File: config.mk
export PLATFORM = ihp-sg13g2
export DESIGN_NAME = div_unit
export DESIGN_NICKNAME = d
export VERILOG_FILES = /design/src/rtl/div_unit_pkg.sv /design/src/rtl/div_unit.sv
export SDC_FILE = /design/constraint.sdc
export NUM_CORES = 1
export LEC_CHECK = 0
export BUFFER_PORTS_ARGS = -buffer_cell sg13g2_buf_2
export CELL_PAD_IN_SITES_DETAIL_PLACEMENT = 1
export CELL_PAD_IN_SITES_GLOBAL_PLACEMENT = 1
export CORE_ASPECT_RATIO = 2
export CORE_MARGIN = 25
export CORE_UTILIZATION = 47
export CTS_CLUSTER_SIZE = 6
export DETAILED_ROUTE_END_ITERATION = 16
export HOLD_SLACK_MARGIN = 0.15
export PLACE_DENSITY_LB_ADDON = 0.1
export SYNTH_ARGS = -nofsm -noshare
export SYNTH_HDL_FRONTEND = slang
export SYNTH_SLANG_ARGS = --single-unit
File: constraint.sdc
create_clock -name clk -period 2.4 [get_ports clk]
set_clock_uncertainty 0.1 [all_clocks]
set_input_delay 0.12 -clock clk [delete_from_list [all_inputs] [get_ports clk]]
set_output_delay 0.12 -clock clk [all_outputs]
set_load 0.02 [all_outputs]
File: src/rtl/div_unit_pkg.sv
// Shared constants for the EX-stage divider.
//   RESET_ENABLE      : level of rst that means "in reset"
//   StallBus          : pipeline stall bus type (PC/IF/ID/EX/MEM/WB)
//   div_state_t       : divider FSM encodings, DivFree must stay 2'b00
//   DivStart/DivStop  : div_start levels
//   DivResultReady/DivResultNotReady : ready levels
package div_unit_pkg;

  localparam logic RESET_ENABLE = 1'b1;

  typedef logic [5:0] StallBus;

  typedef enum logic [1:0] {
    DivFree   = 2'b00,
    DivByZero = 2'b01,
    DivOn     = 2'b10,
    DivEnd    = 2'b11
  } div_state_t;

  localparam logic DivStart          = 1'b1;
  localparam logic DivStop           = 1'b0;
  localparam logic DivResultReady    = 1'b1;
  localparam logic DivResultNotReady = 1'b0;

endpackage

File: src/rtl/div_unit.sv
// Multi-cycle radix-2 restoring divider for DIV/DIVU.
// Ports:
//   clk        : clock, rising edge
//   rst        : synchronous active-high reset
//   div_start  : divide request, held by EX until ready
//   signed_div : 1 = signed, 0 = unsigned
//   opdata1    : dividend
//   opdata2    : divisor
//   annul      : abort current operation
//   result     : {remainder, quotient}
//   ready      : result valid (registered)
//   stallreq   : stall request to the pipeline controller (combinational)
module div_unit
  import div_unit_pkg::*;
#(
  parameter int WIDTH = 32,
  parameter int CNT_W = 6
) (
  input  logic               clk,
  input  logic               rst,
  input  logic               div_start,
  input  logic               signed_div,
  input  logic [WIDTH-1:0]   opdata1,
  input  logic [WIDTH-1:0]   opdata2,
  input  logic               annul,
  output logic [2*WIDTH-1:0] result,
  output logic               ready,
  output logic               stallreq
);

  div_state_t       state_reg;
  logic [CNT_W-1:0] cnt_reg;
  logic [WIDTH-1:0] rem_reg;     // partial remainder
  logic [WIDTH-1:0] dvd_reg;     // dividend bits shifting out, quotient bits shifting in
  logic [WIDTH-1:0] dvs_reg;     // |divisor|
  logic             sign_a_reg;
  logic             sign_b_reg;
  logic             signed_reg;

  // Magnitudes of the incoming operands; only signed negatives are negated.
  logic [WIDTH-1:0] abs_a;
  logic [WIDTH-1:0] abs_b;
  assign abs_a = (signed_div && opdata1[WIDTH-1]) ? -opdata1 : opdata1;
  assign abs_b = (signed_div && opdata2[WIDTH-1]) ? -opdata2 : opdata2;

  // One restoring step: shift the next dividend bit into the remainder and
  // try subtracting the divisor. trial[WIDTH] set means the subtraction
  // went negative and the old (shifted) remainder is kept.
  logic [WIDTH:0]   rem_shift;
  logic [WIDTH:0]   trial;
  logic [WIDTH-1:0] step_rem;
  logic [WIDTH-1:0] step_dvd;
  assign rem_shift = {rem_reg, dvd_reg[WIDTH-1]};
  assign trial     = rem_shift - {1'b0, dvs_reg};
  assign step_rem  = trial[WIDTH] ? rem_shift[WIDTH-1:0] : trial[WIDTH-1:0];
  assign step_dvd  = {dvd_reg[WIDTH-2:0], ~trial[WIDTH]};

  // Sign fixup after the last step. The most negative dividend over -1
  // wraps back to itself, which is the intended no-trap behaviour.
  logic [WIDTH-1:0] fix_q;
  logic [WIDTH-1:0] fix_r;
  assign fix_q = (signed_reg && (sign_a_reg ^ sign_b_reg)) ? -dvd_reg : dvd_reg;
  assign fix_r = (signed_reg && sign_a_reg) ? -rem_reg : rem_reg;

  assign stallreq = div_start & ~ready & ~annul;

  always_ff @(posedge clk) begin
    if (rst == RESET_ENABLE) begin
      state_reg  <= DivFree;
      cnt_reg    <= '0;
      rem_reg    <= '0;
      dvd_reg    <= '0;
      dvs_reg    <= '0;
      sign_a_reg <= 1'b0;
      sign_b_reg <= 1'b0;
      signed_reg <= 1'b0;
      result     <= '0;
      ready      <= DivResultNotReady;
    end else begin
      case (state_reg)
        DivFree: begin
          ready  <= DivResultNotReady;
          result <= '0;
          if (div_start == DivStart && !annul) begin
            if (opdata2 == '0) begin
              state_reg <= DivByZero;
            end else begin
              state_reg  <= DivOn;
              cnt_reg    <= '0;
              rem_reg    <= '0;
              dvd_reg    <= abs_a;
              dvs_reg    <= abs_b;
              sign_a_reg <= opdata1[WIDTH-1];
              sign_b_reg <= opdata2[WIDTH-1];
              signed_reg <= signed_div;
            end
          end
        end
        DivByZero: begin
          state_reg <= DivEnd;
          result    <= '0;
          ready     <= DivResultReady;
        end
        DivOn: begin
          if (annul) begin
            state_reg <= DivFree;
            ready     <= DivResultNotReady;
          end else if (cnt_reg != CNT_W'(WIDTH)) begin
            rem_reg <= step_rem;
            dvd_reg <= step_dvd;
            cnt_reg <= cnt_reg + 1'b1;
          end else begin
            result    <= {fix_r, fix_q};
            ready     <= DivResultReady;
            state_reg <= DivEnd;
            cnt_reg   <= '0;
          end
        end
        DivEnd: begin
          // Result is held until EX drops the request.
          if (div_start == DivStop || annul) begin
            state_reg <= DivFree;
            ready     <= DivResultNotReady;
            result    <= '0;
          end
        end
        default: state_reg <= DivFree;
      endcase
    end
  end

endmodule

## Word level (Yosys, flattened, before mapping)

Cells that the tools add are included.

- Shift operators: 0
- Equality and inequality tests: 11
- Multiplexer cells: 34
- Div/mod/pow operators: 0
- Add/sub/neg operators: 6
- $mul: 0
- $lt $le $gt $ge: 0
- Bitwise logic cells: 8
- Reductions and logical operators: 17

Operators with widths:

| operator | number |
|---|---|
| 32-bit 2-to-1 mux | 13 |
| 64-bit 2-to-1 mux | 3 |
| 64-bit one-hot mux with 3 select lines | 1 |
| 32-bit negator | 4 |
| 32-bit one-hot mux with 2 select lines | 2 |
| 33-bit by 32-bit subtractor with 33-bit output | 1 |
| 32-bit logical NOT | 1 |
| 6-bit 2-to-1 mux | 4 |
| 2-bit != test (second input constant) | 6 |
| 6-bit one-hot mux with 2 select lines | 1 |
| 2-bit 2-to-1 mux | 5 |
| 3-bit AND reduction | 3 |
| 2-bit one-hot mux with 4 select lines | 1 |
| 6-bit by 1-bit adder with 6-bit output (second input constant) | 1 |
| 6-bit != test (second input constant) | 1 |
| 1-bit logical AND | 5 |
| 1-bit NOT | 5 |
| 5-bit AND reduction | 1 |
| 2-bit == test (second input constant) | 2 |
| 1-bit one-hot mux with 4 select lines | 1 |
| 4-bit AND reduction | 1 |
| 1-bit 2-to-1 mux | 3 |
| 3-bit != test (second input constant) | 1 |
| 1-bit AND | 2 |
| other kinds (8) | 8 |

- Output and inout bits: 66
- Memories kept: 0
- Input port bits: 69
- Bits in writable memories: 0
- Logic and storage cells: 86
- ROM bits: 0
- Bits in latches: 0
- Register bits: 172

## Depth between registers and ports, before layout

Gate-level depths: netlist of the first run.

- Depth in word-level cells: 6
- Depth in mapped cells: 17
- Depth with buffers taken out: 12

## Least setup slack after synthesis of the first run

Ideal clock, no wire load.

- Path type: register to register
- Start point: register rem_reg[14]
- End point: register rem_reg[28]
- Cell stages (with the launch flop): 17
- Arrival time: 1935 ps
- Data required time: 2168 ps
- Period minus slack after synthesis: 2166 ps
- Path slack: 234 ps
- Setup time: 132 ps
- Path through: dfrbpq_1 -> buf_8 -> nor2b_1 -> nand3_1 -> a221oi_1 -> nor3_2 -> a21oi_1 -> a21oi_1 -> o21ai_1 -> and3_1 -> buf_2 -> nor3_1 -> nor4_2 -> buf_8 -> buf_16 -> or4_1 -> nand4_1

- Longest elaborated chain between the ends: 5

Ends and longest elaborated chain:

| element | line | source |
|---|---|---|
| start: declaration | div_unit.sv:33 | `logic [WIDTH-1:0] rem_reg;` |
| start signal: assignment | div_unit.sv:109 | `rem_reg <= step_rem;` |
| 33-bit by 32-bit subtractor with 33-bit output | div_unit.sv:54 | `assign trial = rem_shift - {1'b0, dvs_reg};` |
| 32-bit 2-to-1 mux | div_unit.sv:55 | `assign step_rem = trial[WIDTH] ? rem_shift[WIDTH-1:0] : trial[WIDTH-1:0];` |
| 32-bit 2-to-1 mux | div_unit.sv:108 | `end else if (cnt_reg != CNT_W'(WIDTH)) begin` |
| 32-bit 2-to-1 mux | div_unit.sv:105 | `if (annul) begin` |
| 32-bit one-hot mux with 2 select lines | div_unit.sv:80 | `case (state_reg)` |

Every way passes these cells. The select of a mux whose other input is x is not followed.
A chain may end at the register's enable or synchronous reset.

## Worst setup path in the final report of the first run

- Start point: register dvs_reg[4]
- End point: register rem_reg[24]

- Longest elaborated chain between the ends: 5

Ends and longest elaborated chain:

| element | line | source |
|---|---|---|
| start: declaration | div_unit.sv:35 | `logic [WIDTH-1:0] dvs_reg;` |
| start signal: assignment | div_unit.sv:92 | `dvs_reg <= abs_b;` |
| 33-bit by 32-bit subtractor with 33-bit output | div_unit.sv:54 |  |
| 32-bit 2-to-1 mux | div_unit.sv:55 |  |
| 32-bit 2-to-1 mux | div_unit.sv:108 |  |
| 32-bit 2-to-1 mux | div_unit.sv:105 |  |
| 32-bit one-hot mux with 2 select lines | div_unit.sv:80 |  |

Every way passes these cells. The select of a mux whose other input is x is not followed.

==> impl_results.rst, run 1 <==
.. list-table::
   :header-rows: 1

   * - Metric
     - Value
   * - Total vias in the final route
     - 13,500
   * - Launching element type of the critical path
     - register
   * - Count of TritonRoute iterations in the first routing pass
     - 5
   * - Number of remaining DRC errors
     - 0
   * - Synthesized area divided by synthesized cell count
     - about 14 µm²
   * - Number of different library cells in the post-synthesis netlist
     - 39
   * - Cell taking the most area after synthesis
     - sg13g2_dfrbpq_1
   * - Cell with the most instances after synthesis
     - sg13g2_nand2_1
   * - Nature of the critical path endpoint
     - register
   * - Slew Limit Fails
     - 0
   * - Number of violations of the max-capacitance limit
     - 0
   * - Clock latency on the worst-skew pair
     - about 0.3 ns
   * - Utilization of the core after routing
     - approximately 64%
   * - Synthesized cell area
     - ~0.022 mm²
   * - Proportion of netlist area held by the largest area contributor
     - between 30% and 40%
   * - Number of register bits inferred by synthesis
     - roughly 170
   * - Count of pins on the block boundary
     - between 100 and 150
   * - Violation count after the first detailed-route iteration
     - roughly 840
   * - Worst setup path class
     - reg -> reg
   * - Post-DR wirelength/cell
     - between 20 and 30 µm
   * - Global-route wire length before repair
     - ~96,000 µm
   * - Total wire length after detailed routing
     - approximately 64,000 µm
   * - TritonCTS clock tree
     - built
   * - Failing checks
     - max-fanout violations, negative setup slack
   * - Layout overhead on the synthesized area
     - 34.2%
   * - Clock Sink Count
     - between 150 and 200
   * - Die span in x
     - 204 µm
   * - Number of setup violations in the final report
     - 33
   * - Fmax
     - around 390 MHz
   * - Crit share post-route
     - 107%
   * - Largest fanout on the critical path
     - 4
   * - Aggregate global routing overflow
     - 0
   * - Req. time, crit path
     - between 2 and 2.5 ns
   * - Outcome
     - complete, but fails checks
   * - Placed wire-length estimate
     - around 48,000 µm
   * - Maximum ir drop on the vdd rail
     - 0.00599 V
   * - Gate count after technology mapping
     - ~1,600
   * - Transition time of the tightest slew-check pin
     - between 0.5 and 0.6 ns
   * - Pwr dens
     - approximately 310 mW/mm²
   * - Largest cells by area after synthesis
     - sg13g2_dfrbpq_1 38%, sg13g2_nand2_1 7.6%, sg13g2_xnor2_1 6.6%
   * - Post-layout nets
     - ~2,300
   * - Number of buffers created by CTS
     - 49
   * - Cell at the root of the clock tree
     - sg13g2_buf_16
   * - Number of well-tap cells placed
     - 0
   * - Number of levels the H-tree was split into
     - 5
   * - Unrepaired setup endpoints after global routing
     - yes
   * - Placer's final routability congestion estimate
     - 0.517
   * - Floorplan die area
     - approximately 0.073 mm²
   * - Portion of the post-synthesis area used by sequential elements
     - 37.7%
   * - Antenna diodes
     - 0
   * - Via density
     - 5.94
   * - Number of antenna violations at the first check in global routing
     - 0
   * - Worst-case clock buffer depth
     - 3
   * - Power after layout
     - approximately 9.4 mW
   * - Post-route antenna net violation count
     - 0
   * - Buffers added on ports
     - roughly 130
   * - Leading post-synthesis cells by instance count
     - 233 x sg13g2_nand2_1, 196 x sg13g2_nor2_1, 172 x sg13g2_dfrbpq_1
   * - Pins over their fanout limit
     - 1
   * - Number of hold violations in the final report
     - 0
   * - Final Worst Setup Slack
     - -0.172 ns
   * - Core outline area
     - 0.0470 mm²
   * - Most frequently used flop master after synthesis
     - sg13g2_dfrbpq_1
   * - Register with the most flip-flops
     - result
   * - FP Rows
     - 81
   * - Maximum number of pins on one net before global-route repair
     - 17
   * - Yosys warning total
     - 1
   * - CP Data Arrival Time
     - 2.63 ns
   * - Shortest period the worst path allows
     - roughly 2.6 ns
   * - Clk slew on worst S/H paths
     - about 0.020 ns
   * - Global-route usage over all layers
     - between 10% and 20%
   * - Classification of the worst-slack hold path
     - reg -> reg
   * - Flip-flop count of the largest register after layout
     - between 60 and 70
   * - Vias in the first global route
     - 13,100
   * - Slew HR
     - around four fifths
   * - Reported leakage power
     - slightly above 1000 nW
   * - Die H
     - approximately 360 µm
   * - Starting density of the core
     - 47.5%
   * - Fraction of layout instances using a drive strength above 1
     - between 10% and 20%
   * - Hold_ws
     - approximately 0.18 ns
## final cells by class
type | instances | area, µm²
fillers | 3294 | 17000
multi-input cells | 1258 | 12300
flip-flops and latches | 172 | 8440
repair buffers | 552 | 5440
clock buffers | 49 | 2220
tie cells | 172 | 1250
inverters | 51 | 288
clock inverters | 12 | 65.3
## through the flow
step / instances / instance area, µm² / TNS [ns] / setup WS [ns]
after floorplan: 1797 / 23600 / 0 / 0.234
final: 2266 / 30000 / -3.80 / -0.172
after CTS: 2241 / 29700 / -0.834 / -0.0482
after global routing: 2266 / 30000 / -9.98 / -0.312
after global placement: 2078 / 25600 / -3.20 / -0.118
after detailed placement: 2080 / 25700 / -6.88 / -0.325
## final timing paths
| path | start | endpoint | slack, ns | cells past startpoint |
|---|---|---|---|---|
| worst min register to register | result[59]$_SDFFE_PP0P_ | result[59]$_SDFFE_PP0P_ | 0.18 | 2 |
| worst max-delay path | dvs_reg[4]$_SDFFE_PP0P_ | rem_reg[24]$_SDFFE_PP0P_ | -0.17 | 18 |
| worst max register to register | dvs_reg[4]$_SDFFE_PP0P_ | rem_reg[24]$_SDFFE_PP0P_ | -0.17 | 18 |
| worst min-delay path | result[59]$_SDFFE_PP0P_ | result[59]$_SDFFE_PP0P_ | 0.18 | 2 |
## worst max-delay path, cell delays in order (launching register included)
cell             delay, ns
sg13g2_dfrbpq_1       0.18
sg13g2_buf_1          0.10
sg13g2_nand2b_1       0.13
sg13g2_o21ai_1        0.17
sg13g2_nand4_1        0.20
sg13g2_a21o_2         0.21
sg13g2_buf_8          0.09
sg13g2_nand4_1        0.04
sg13g2_buf_4          0.11
sg13g2_a21oi_1        0.07
sg13g2_o21ai_1        0.12
sg13g2_and3_2         0.19
sg13g2_nor3_2         0.06
sg13g2_nor4_2         0.19
sg13g2_buf_2          0.14
sg13g2_buf_8          0.09
sg13g2_buf_8          0.07
sg13g2_or4_1          0.08
sg13g2_nand4_1        0.10
## placed cells by master (no fill, tap or decap), types with 2 or more instances in the layout
master	n
sg13g2_nand3_1	81
sg13g2_buf_2	169
sg13g2_nand2b_1	41
sg13g2_xor2_1	49
sg13g2_and3_2	2
sg13g2_a21o_1	15
sg13g2_buf_8	8
sg13g2_tiehi	172
sg13g2_xnor2_1	101
sg13g2_buf_1	276
sg13g2_and4_1	6
sg13g2_dfrbpq_1	166
sg13g2_nor2_2	2
sg13g2_a21oi_2	4
sg13g2_buf_4	11
sg13g2_a221oi_1	9
sg13g2_nor2b_2	5
sg13g2_nand2_2	3
sg13g2_inv_4	2
sg13g2_nor2_1	195
sg13g2_a21oi_1	100
sg13g2_nor4_2	13
sg13g2_nand3b_1	11
sg13g2_and2_1	20
sg13g2_dlygate4sd3_1	84
sg13g2_nand2_1	231
sg13g2_nor3_2	9
sg13g2_a22oi_1	49
sg13g2_nor2b_1	31
sg13g2_dfrbpq_2	6
sg13g2_nor3_1	58
sg13g2_or4_1	34
sg13g2_or2_1	16
sg13g2_buf_16	53
sg13g2_and3_1	2
sg13g2_nand4_1	35
sg13g2_nor4_1	7
sg13g2_inv_1	61
sg13g2_o21ai_1	126
## metal layers
metal	routed length (µm)	up-vias	GRT usage, %
Metal5	0	-	0
Metal2	39500	6278	34.4
Metal4	3640	0	0.902
Metal3	21200	454	13.1
Metal1	-	6738	-
## cell families after synthesis
group | Yosys count | synth area share (%)
simple gates | 804 | 31.5
compound gates | 304 | 13.3
buf+inv | 195 | 7.78
flops | 172 | 37.7
xor+xnor | 150 | 9.74
other cells | 1 | 0.0325
## where the power goes
group	internal, mW	total, mW	switching, mW
sequential	3.99	4.05	0.0576
combinational	0.512	1.16	0.652
clock	2.97	4.16	1.18
total	7.48	9.37	1.89
## timing repair
item,CTS,global route
resized for setup,26,22
endpoints found under the hold margin,77,0
endpoints found under the setup margin,36,54
hold buffers,84,0
pin swaps,36,55
setup buffers,17,28
Power figures use the tool's default switching activity.
==> run 2: changes to the inputs <==
- CTS_CLUSTER_SIZE: 6 -> unset
- SETUP_SLACK_MARGIN: unset -> 0.3
==> run 2 against run 1 <==
  * Worst hold slack got worse by 0.0058 ns
  * Clock power about the same
  * Via count increased by 2.1%
  * The run still ends with max-fanout violations, negative setup slack unresolved
  * Flip-flop and latch count unchanged
  * Critical path type unchanged
==> impl_results.rst, run 2 (synthesis results as in run 1) <==
.. list-table::
   :header-rows: 1

   * - Metric
     - Value
   * - Kind of cell adding the most delay to the critical path
     - simple AND/OR/NAND/NOR gates
   * - Total Neg Setup Slack
     - -1.22 ns
   * - Reported leakage power
     - between 900 and 1000 nW
   * - Post-layout nets
     - roughly 2,300
   * - Outcome
     - complete, but fails checks
   * - Req. time, crit path
     - between 2 and 2.5 ns
   * - Post-DR wirelength/cell
     - about 29 µm
   * - Placer's final routability congestion estimate
     - between 0.5 and 0.6
   * - Aggregate global routing overflow
     - 0
   * - Number of buffers created by CTS
     - between 40 and 50
   * - Number of hold violations in the final report
     - 0
   * - Die span in x
     - just over 200 µm
   * - Global-route wire length before repair
     - between 90,000 and 100,000 µm
   * - Flip-flop count of the largest register after layout
     - between 60 and 70
   * - Cell at the root of the clock tree
     - sg13g2_buf_16
   * - Clock Sink Count
     - between 150 and 200
   * - Launching element type of the critical path
     - register
   * - Starting density of the core
     - between 40% and 50%
   * - Number of remaining DRC errors
     - 0
   * - CP Data Arrival Time
     - roughly 2.6 ns
   * - Post-route antenna net violation count
     - 0
   * - Endpoint of the worst register-to-register path
     - result[59]$_SDFFE_PP0P_
   * - Ordered list of cells on the worst path
     - or4_1 > nor4_2 > nand4_1 > or4_1 > nor4_2 > buf_1 > and3_2 > nand2b_1 > buf_1 > buf_2 > buf_2 > buf_1 > buf_1 > buf_1 > nand2_2 > xor2_1 > o21ai_1
   * - Total vias in the final route
     - between 10,000 and 15,000
   * - Violation count after the first detailed-route iteration
     - roughly 1,100
   * - Worst setup path class
     - reg -> reg
   * - Number of levels the H-tree was split into
     - 5
   * - Shortest period the worst path allows
     - between 2 and 3 ns
   * - Hold EP
     - dvd_reg[0]$_SDFFE_PP0P_
   * - Setup slack on the worst flop-to-flop path
     - -0.10 ns
   * - TritonCTS clock tree
     - built
   * - Maximum ir drop on the vdd rail
     - 0.00752 V
   * - Cell total after placement
     - around 2,000
   * - FP Rows
     - 81
   * - Highest-count cells in the layout ignoring fill and taps
     - 250 x sg13g2_buf_1, 225 x sg13g2_nand2_1, 188 x sg13g2_nor2_1
   * - Unrepaired setup endpoints after global routing
     - yes
   * - Bufs and invs on worst path
     - 7
   * - Number of non-filler instances in the completed layout
     - between 2,000 and 2,500
   * - Number of well-tap cells placed
     - 0
   * - Die H
     - 358 µm
   * - Worst hold path startpoint
     - opdata1[0]
   * - Worst-case clock buffer depth
     - 3
   * - Highest cell delay on the worst timing path
     - between 0.2 and 0.3 ns
   * - Most common cell after layout, fill and taps aside
     - sg13g2_buf_1
   * - Classification of the worst-slack hold path
     - in -> reg
   * - Buffers added on ports
     - between 100 and 150
   * - Antenna diodes
     - 0
   * - Most Frequent Cell on Critical Path
     - sg13g2_buf_1
   * - Layout overhead on the synthesized area
     - 36.9%
   * - Fraction of layout instances using a drive strength above 1
     - between 10% and 20%
   * - Hold Path Depth
     - 5
   * - Cells on worst reg2reg path
     - 17
   * - Slew HR
     - 80.6%
   * - Critical Path Slowest Stage Cell
     - sg13g2_or4_1
   * - Global-route usage over all layers
     - between 10% and 20%
   * - Floorplan die area
     - around 0.073 mm²
   * - Pwr dens
     - between 300 and 400 mW/mm²
   * - Largest fanout on the critical path
     - 5
   * - Hold_ws
     - 0.173 ns
   * - Stages on worst setup path
     - 17
   * - Number of violations of the max-capacitance limit
     - 0
   * - Maximum number of pins on one net before global-route repair
     - 17
   * - Utilization of the core after routing
     - 65.1%
   * - Count of TritonRoute iterations in the first routing pass
     - 5
   * - Crit share post-route
     - 104%
   * - Total wire length after detailed routing
     - 65,600 µm
   * - Fillcell total
     - about 3,200
   * - Fmax
     - 400 MHz
   * - Final Worst Setup Slack
     - -0.102 ns
   * - Via density
     - around 6
   * - Worst slack, placed
     - -0.116 ns
   * - Transition time of the tightest slew-check pin
     - 0.487 ns
   * - Worst reg2reg startpoint
     - rem_reg[3]$_SDFFE_PP0P_
   * - Register with the most flip-flops
     - result
   * - Placed wire-length estimate
     - 47,300 µm
   * - Number of antenna violations at the first check in global routing
     - 0
   * - Count of pins on the block boundary
     - roughly 140
   * - Clock latency on the worst-skew pair
     - approximately 0.30 ns
   * - Nature of the critical path endpoint
     - register
   * - Slew Limit Fails
     - 0
   * - Pins over their fanout limit
     - 1
   * - Clk slew on worst S/H paths
     - approximately 0.02 ns
   * - Vias in the first global route
     - roughly 13,000
   * - Number of setup violations in the final report
     - 29
   * - Failing checks
     - max-fanout violations, negative setup slack
   * - Core outline area
     - around 0.047 mm²
[run 2: cell types whose count changed in the layout (fill, tap and decap cells not counted), moves of 7 or more]
cell            delta
sg13g2_buf_1      -26
sg13g2_buf_8      +16
sg13g2_a21oi_1     -8
sg13g2_a21oi_2     +8
sg13g2_nor2_1      -7
sg13g2_nor2_2      +7
[run 2: how the worst max path moves through the flow]
stage / from / to / slack (ns)
6_report: rem_reg[3]$_SDFFE_PP0P_ / result[59]$_SDFFE_PP0P_ / -0.10
5_1_grt: rem_reg[3]$_SDFFE_PP0P_ / result[59]$_SDFFE_PP0P_ / -0.23
4_1_cts: rem_reg[7]$_SDFFE_PP0P_ / result[63]$_SDFFE_PP0P_ / -0.07
3_5_place_dp: dvs_reg[10]$_SDFFE_PP0P_ / rem_reg[2]$_SDFFE_PP0P_ / -0.12
3_3_place_gp: dvs_reg[10]$_SDFFE_PP0P_ / rem_reg[2]$_SDFFE_PP0P_ / -0.06
2_1_floorplan: rem_reg[7]$_SDFFE_PP0P_ / rem_reg[28]$_SDFFE_PP0P_ / 0.25
[run 2: area by class of cell]
| class | count | area (µm²) | area share, % |
|---|---|---|---|
| tie cells | 172 | 1250 | 4.08 |
| inverters | 51 | 288 | 0.943 |
| repair buffers | 548 | 5890 | 19.2 |
| multi-input cells | 1258 | 12400 | 40.6 |
| clock buffers | 49 | 2220 | 7.27 |
| clock inverters | 12 | 65.3 | 0.214 |
| flip-flops and latches | 172 | 8450 | 27.6 |
[run 2: timing repair]
action,CTS,global route
endpoints found under the setup margin,52,109
gates resized for setup,69,66
hold buffers,81,0
pin swaps,72,64
gates cloned,0,0
setup buffers,48,40
hold endpoints to repair,77,0
[run 2: layer usage]
layer   global-route usage, %  routed length [µm]
Metal4                  0.872                4520
Metal2                   34.8               39900
Metal5                      0                   9
Metal3                   13.3               21200
[run 2: power breakdown]
group	internal, mW	switching [mW]
sequential	4.00	0.0644
combinational	0.581	0.680
clock	2.97	1.19
total	7.55	1.93
[run 2: worst register-to-register path, delay by kind of cell, from the launching register on]
| kind | cells | stage delay, ns |
|---|---|---|
| buf+inv | 7 | 0.56 |
| xor+xnor | 1 | 0.11 |
| flops | 1 | 0.20 |
| compound gates | 1 | 0.07 |
| simple gates | 8 | 1.34 |
[run 2: stage by stage]
step                power (mW)  instance area [µm²]
CTS                       9.37                30000
global placement          5.00                25500
finish                    9.48                30600
floorplan                 4.70                23600
detailed placement        5.03                25500
global route              9.75                30600
==> run 3: changes to the inputs <==
- PLACE_DENSITY: unset -> 0.91
- PLACE_DENSITY_LB_ADDON: 0.1 -> unset
==> run 3 against run 2 <==
  * The run still ends with max-fanout violations, negative setup slack unresolved
  * Count of clock-buffer cells in the layout is the same
  * Highest routed layer unchanged
  * Final cell count grew 2.3%
  * Maximum frequency fell by 11%
  * Routed wire length rose by 57%
  * Sequential power about the same
  * Worst setup slack got worse by 0.31 ns
  * Largest cell class unchanged
==> impl_results.rst, run 3 (synthesis results as in run 1) <==
.. list-table::
   :header-rows: 1

   * - Metric
     - Value
   * - Number of violations of the max-capacitance limit
     - 0
   * - Number of remaining DRC errors
     - 0
   * - Clk slew on worst S/H paths
     - about 0.02 ns
   * - Aggregate global routing overflow
     - 0
   * - Classification of the worst-slack hold path
     - in -> reg
   * - Die span in x
     - approximately 200 µm
   * - Number of setup violations in the final report
     - between 40 and 50
   * - Fmax
     - 355 MHz
   * - Slew HR
     - 75.9%
   * - Most common cell after layout, fill and taps aside
     - sg13g2_buf_1
   * - Total vias in the final route
     - 17,500
   * - Starting density of the core
     - 47.5%
   * - Portion of total power attributed to the clock network
     - 43.9%
   * - Count of TritonRoute iterations in the first routing pass
     - 6
   * - Clock latency on the worst-skew pair
     - around 0.31 ns
   * - Slew Limit Fails
     - 0
   * - Layout overhead on the synthesized area
     - 40.2%
   * - Worst slack, placed
     - -0.264 ns
   * - Internal power contribution
     - approximately 7.6 mW
   * - Clock Sink Count
     - approximately 170
   * - Post-route antenna net violation count
     - 0
   * - Flip-flop count of the largest register after layout
     - 64
   * - Pins over their fanout limit
     - 1
   * - Worst hold path startpoint
     - opdata2[1]
   * - Hold_ws
     - around 0.18 ns
   * - Outcome
     - complete, but fails checks
   * - TritonCTS clock tree
     - built
   * - Part of the total power dissipated in sequential elements
     - 41.0%
   * - Floorplan die area
     - roughly 0.073 mm²
   * - Core outline area
     - about 0.047 mm²
   * - Post-layout nets
     - between 2,000 and 2,500
   * - CP Data Arrival Time
     - approximately 2.9 ns
   * - Shortest period the worst path allows
     - 2.81 ns
   * - Die H
     - between 300 and 400 µm
   * - Number of buffers created by CTS
     - slightly below 50
   * - Global-route usage over all layers
     - roughly 16%
   * - Worst reg2reg startpoint
     - dvs_reg[1]$_SDFFE_PP0P_
   * - Cells on worst reg2reg path
     - 17
   * - Combinational group share of total power
     - 15.1%
   * - Number of levels the H-tree was split into
     - 5
   * - Maximum number of pins on one net before global-route repair
     - 17
   * - Reported leakage power
     - 910 nW
   * - Ordered list of cells on the worst path
     - nand2b_1 > a221oi_1 > buf_2 > o21ai_1 > a21o_1 > nand3_1 > a22oi_1 > a21oi_2 > buf_2 > a21oi_2 > a22oi_1 > nor4_2 > buf_8 > buf_2 > buf_8 > or4_1 > nand4_1
   * - Via density
     - around 7.6
   * - Critical Path Slowest Stage Cell
     - sg13g2_a22oi_1
   * - Setup slack on the worst flop-to-flop path
     - -0.41 ns
   * - Launching element type of the critical path
     - register
   * - Power after layout
     - about 9.9 mW
   * - Switching Fraction
     - about a quarter
   * - Largest fanout on the critical path
     - 8
   * - Req. time, crit path
     - 2.46 ns
   * - Failing checks
     - max-fanout violations, negative setup slack
   * - Number of hold violations in the final report
     - 0
   * - Maximum ir drop on the vdd rail
     - 0.0107 V
   * - Total wire length after detailed routing
     - a little over 100,000 µm
   * - Highest cell delay on the worst timing path
     - approximately 0.24 ns
   * - FP Rows
     - 81
   * - Cell at the root of the clock tree
     - sg13g2_buf_16
   * - Unrepaired setup endpoints after global routing
     - yes
   * - Violation count after the first detailed-route iteration
     - roughly 2,500
   * - Worst setup path class
     - reg -> reg
   * - Utilization of the core after routing
     - around 67%
   * - Hold EP
     - dvs_reg[3]$_SDFFE_PP0P_
   * - Pwr dens
     - 317 mW/mm²
   * - Placed wire-length estimate
     - about 48,000 µm
   * - Switching power summed over all nets
     - between 2 and 2.5 mW
   * - Global-route wire length before repair
     - about 130,000 µm
   * - Antenna diodes
     - 0
   * - Endpoint of the worst register-to-register path
     - rem_reg[10]$_SDFFE_PP0P_
   * - Vias in the first global route
     - 15,400
   * - Number of antenna violations at the first check in global routing
     - 0
   * - Finished Cell Area
     - about 0.031 mm²
   * - Transition time of the tightest slew-check pin
     - around 0.60 ns
   * - Fraction of layout instances using a drive strength above 1
     - between 10% and 20%
   * - Crit share post-route
     - 117%
   * - Hold Path Depth
     - 6
   * - Final Worst Setup Slack
     - -0.414 ns
   * - Placed Area
     - roughly 0.026 mm²
   * - Nature of the critical path endpoint
     - register
   * - Register with the most flip-flops
     - result
   * - Worst-case clock buffer depth
     - 3
   * - Number of well-tap cells placed
     - 0
   * - Buffers added on ports
     - 134
   * - Placer's final routability congestion estimate
     - roughly 0.54
   * - Post-DR wirelength/cell
     - roughly 44 µm
   * - Most Frequent Cell on Critical Path
     - sg13g2_buf_2
   * - Highest-count cells in the layout ignoring fill and taps
     - 294 x sg13g2_buf_1, 197 x sg13g2_nand2_1, 185 x sg13g2_nor2_1
   * - Count of pins on the block boundary
     - around 140
[run 3: changes by cell type in the layout (fill, tap and decap cells not counted), moves of 13 or more]
cell and delta:
sg13g2_a21oi_2 +31, sg13g2_buf_1 +44, sg13g2_nand2_1 -28, sg13g2_a21oi_1 -31
sg13g2_nand2_2 +28, sg13g2_buf_8 +13
[run 3: through the flow]
stage | std cells | setup TNS (ns)
after CTS | 2255 | -1.39
after global routing | 2313 | -17.97
after global placement | 2064 | -10.88
final | 2313 | -13.74
after floorplan | 1797 | 0
after detailed placement | 2065 | -15.47
[run 3: area by class of cell]
type	count	area, µm²
Sequential cell	172	8450
Clock buffer	49	2220
Inverter	51	294
Timing Repair Buffer	599	6320
Multi-Input combinational cell	1258	12700
Fill cell	3220	15700
Tie cell	172	1250
Clock inverter	12	65.3
[run 3: what timing repair did]
action | 4_1_cts | 5_1_grt
endpoints found under the hold margin | 77 | 0
resized for setup | 61 | 174
pin swaps | 51 | 107
setup buffers | 53 | 58
setup endpoints to repair | 146 | 149
hold buffers | 76 | 0
[run 3: per-layer routing]
metal,global-route usage [%],wire (µm)
Metal3,17.2,32100
Metal2,45.7,47700
Metal5,0,277
Metal4,4.79,22900
[run 3: worst max path at each step]
stage                        startpoint                        to  slack [ns]
2_1_floorplan   rem_reg[7]$_SDFFE_PP0P_  rem_reg[28]$_SDFFE_PP0P_        0.25
3_3_place_gp                 opdata2[0]   rem_reg[4]$_SDFFE_PP0P_       -0.21
3_5_place_dp                 opdata2[0]  rem_reg[29]$_SDFFE_PP0P_       -0.26
4_1_cts         rem_reg[0]$_SDFFE_PP0P_   result[62]$_SDFFE_PP0P_       -0.10
5_1_grt        dvs_reg[12]$_SDFFE_PP0P_  rem_reg[22]$_SDFFE_PP0P_       -0.52
6_report        dvs_reg[1]$_SDFFE_PP0P_  rem_reg[10]$_SDFFE_PP0P_       -0.41
[run 3: critical path: cells and delay by family (launching register included)]
kind,cells,cell delay (ns)
compound gates,7,1.02
simple gates,5,0.77
buf+inv,5,0.56
flops,1,0.20
[run 3: power by group through the flow]
stage	Sequential (mW)	Clock (mW)	Combinational (mW)
floorplan	4.05	0	0.643
global placement	4.08	0	0.912
detailed placement	4.08	0	0.953
CTS	4.06	4.21	1.16
global route	4.08	4.46	1.57
finish	4.07	4.37	1.50
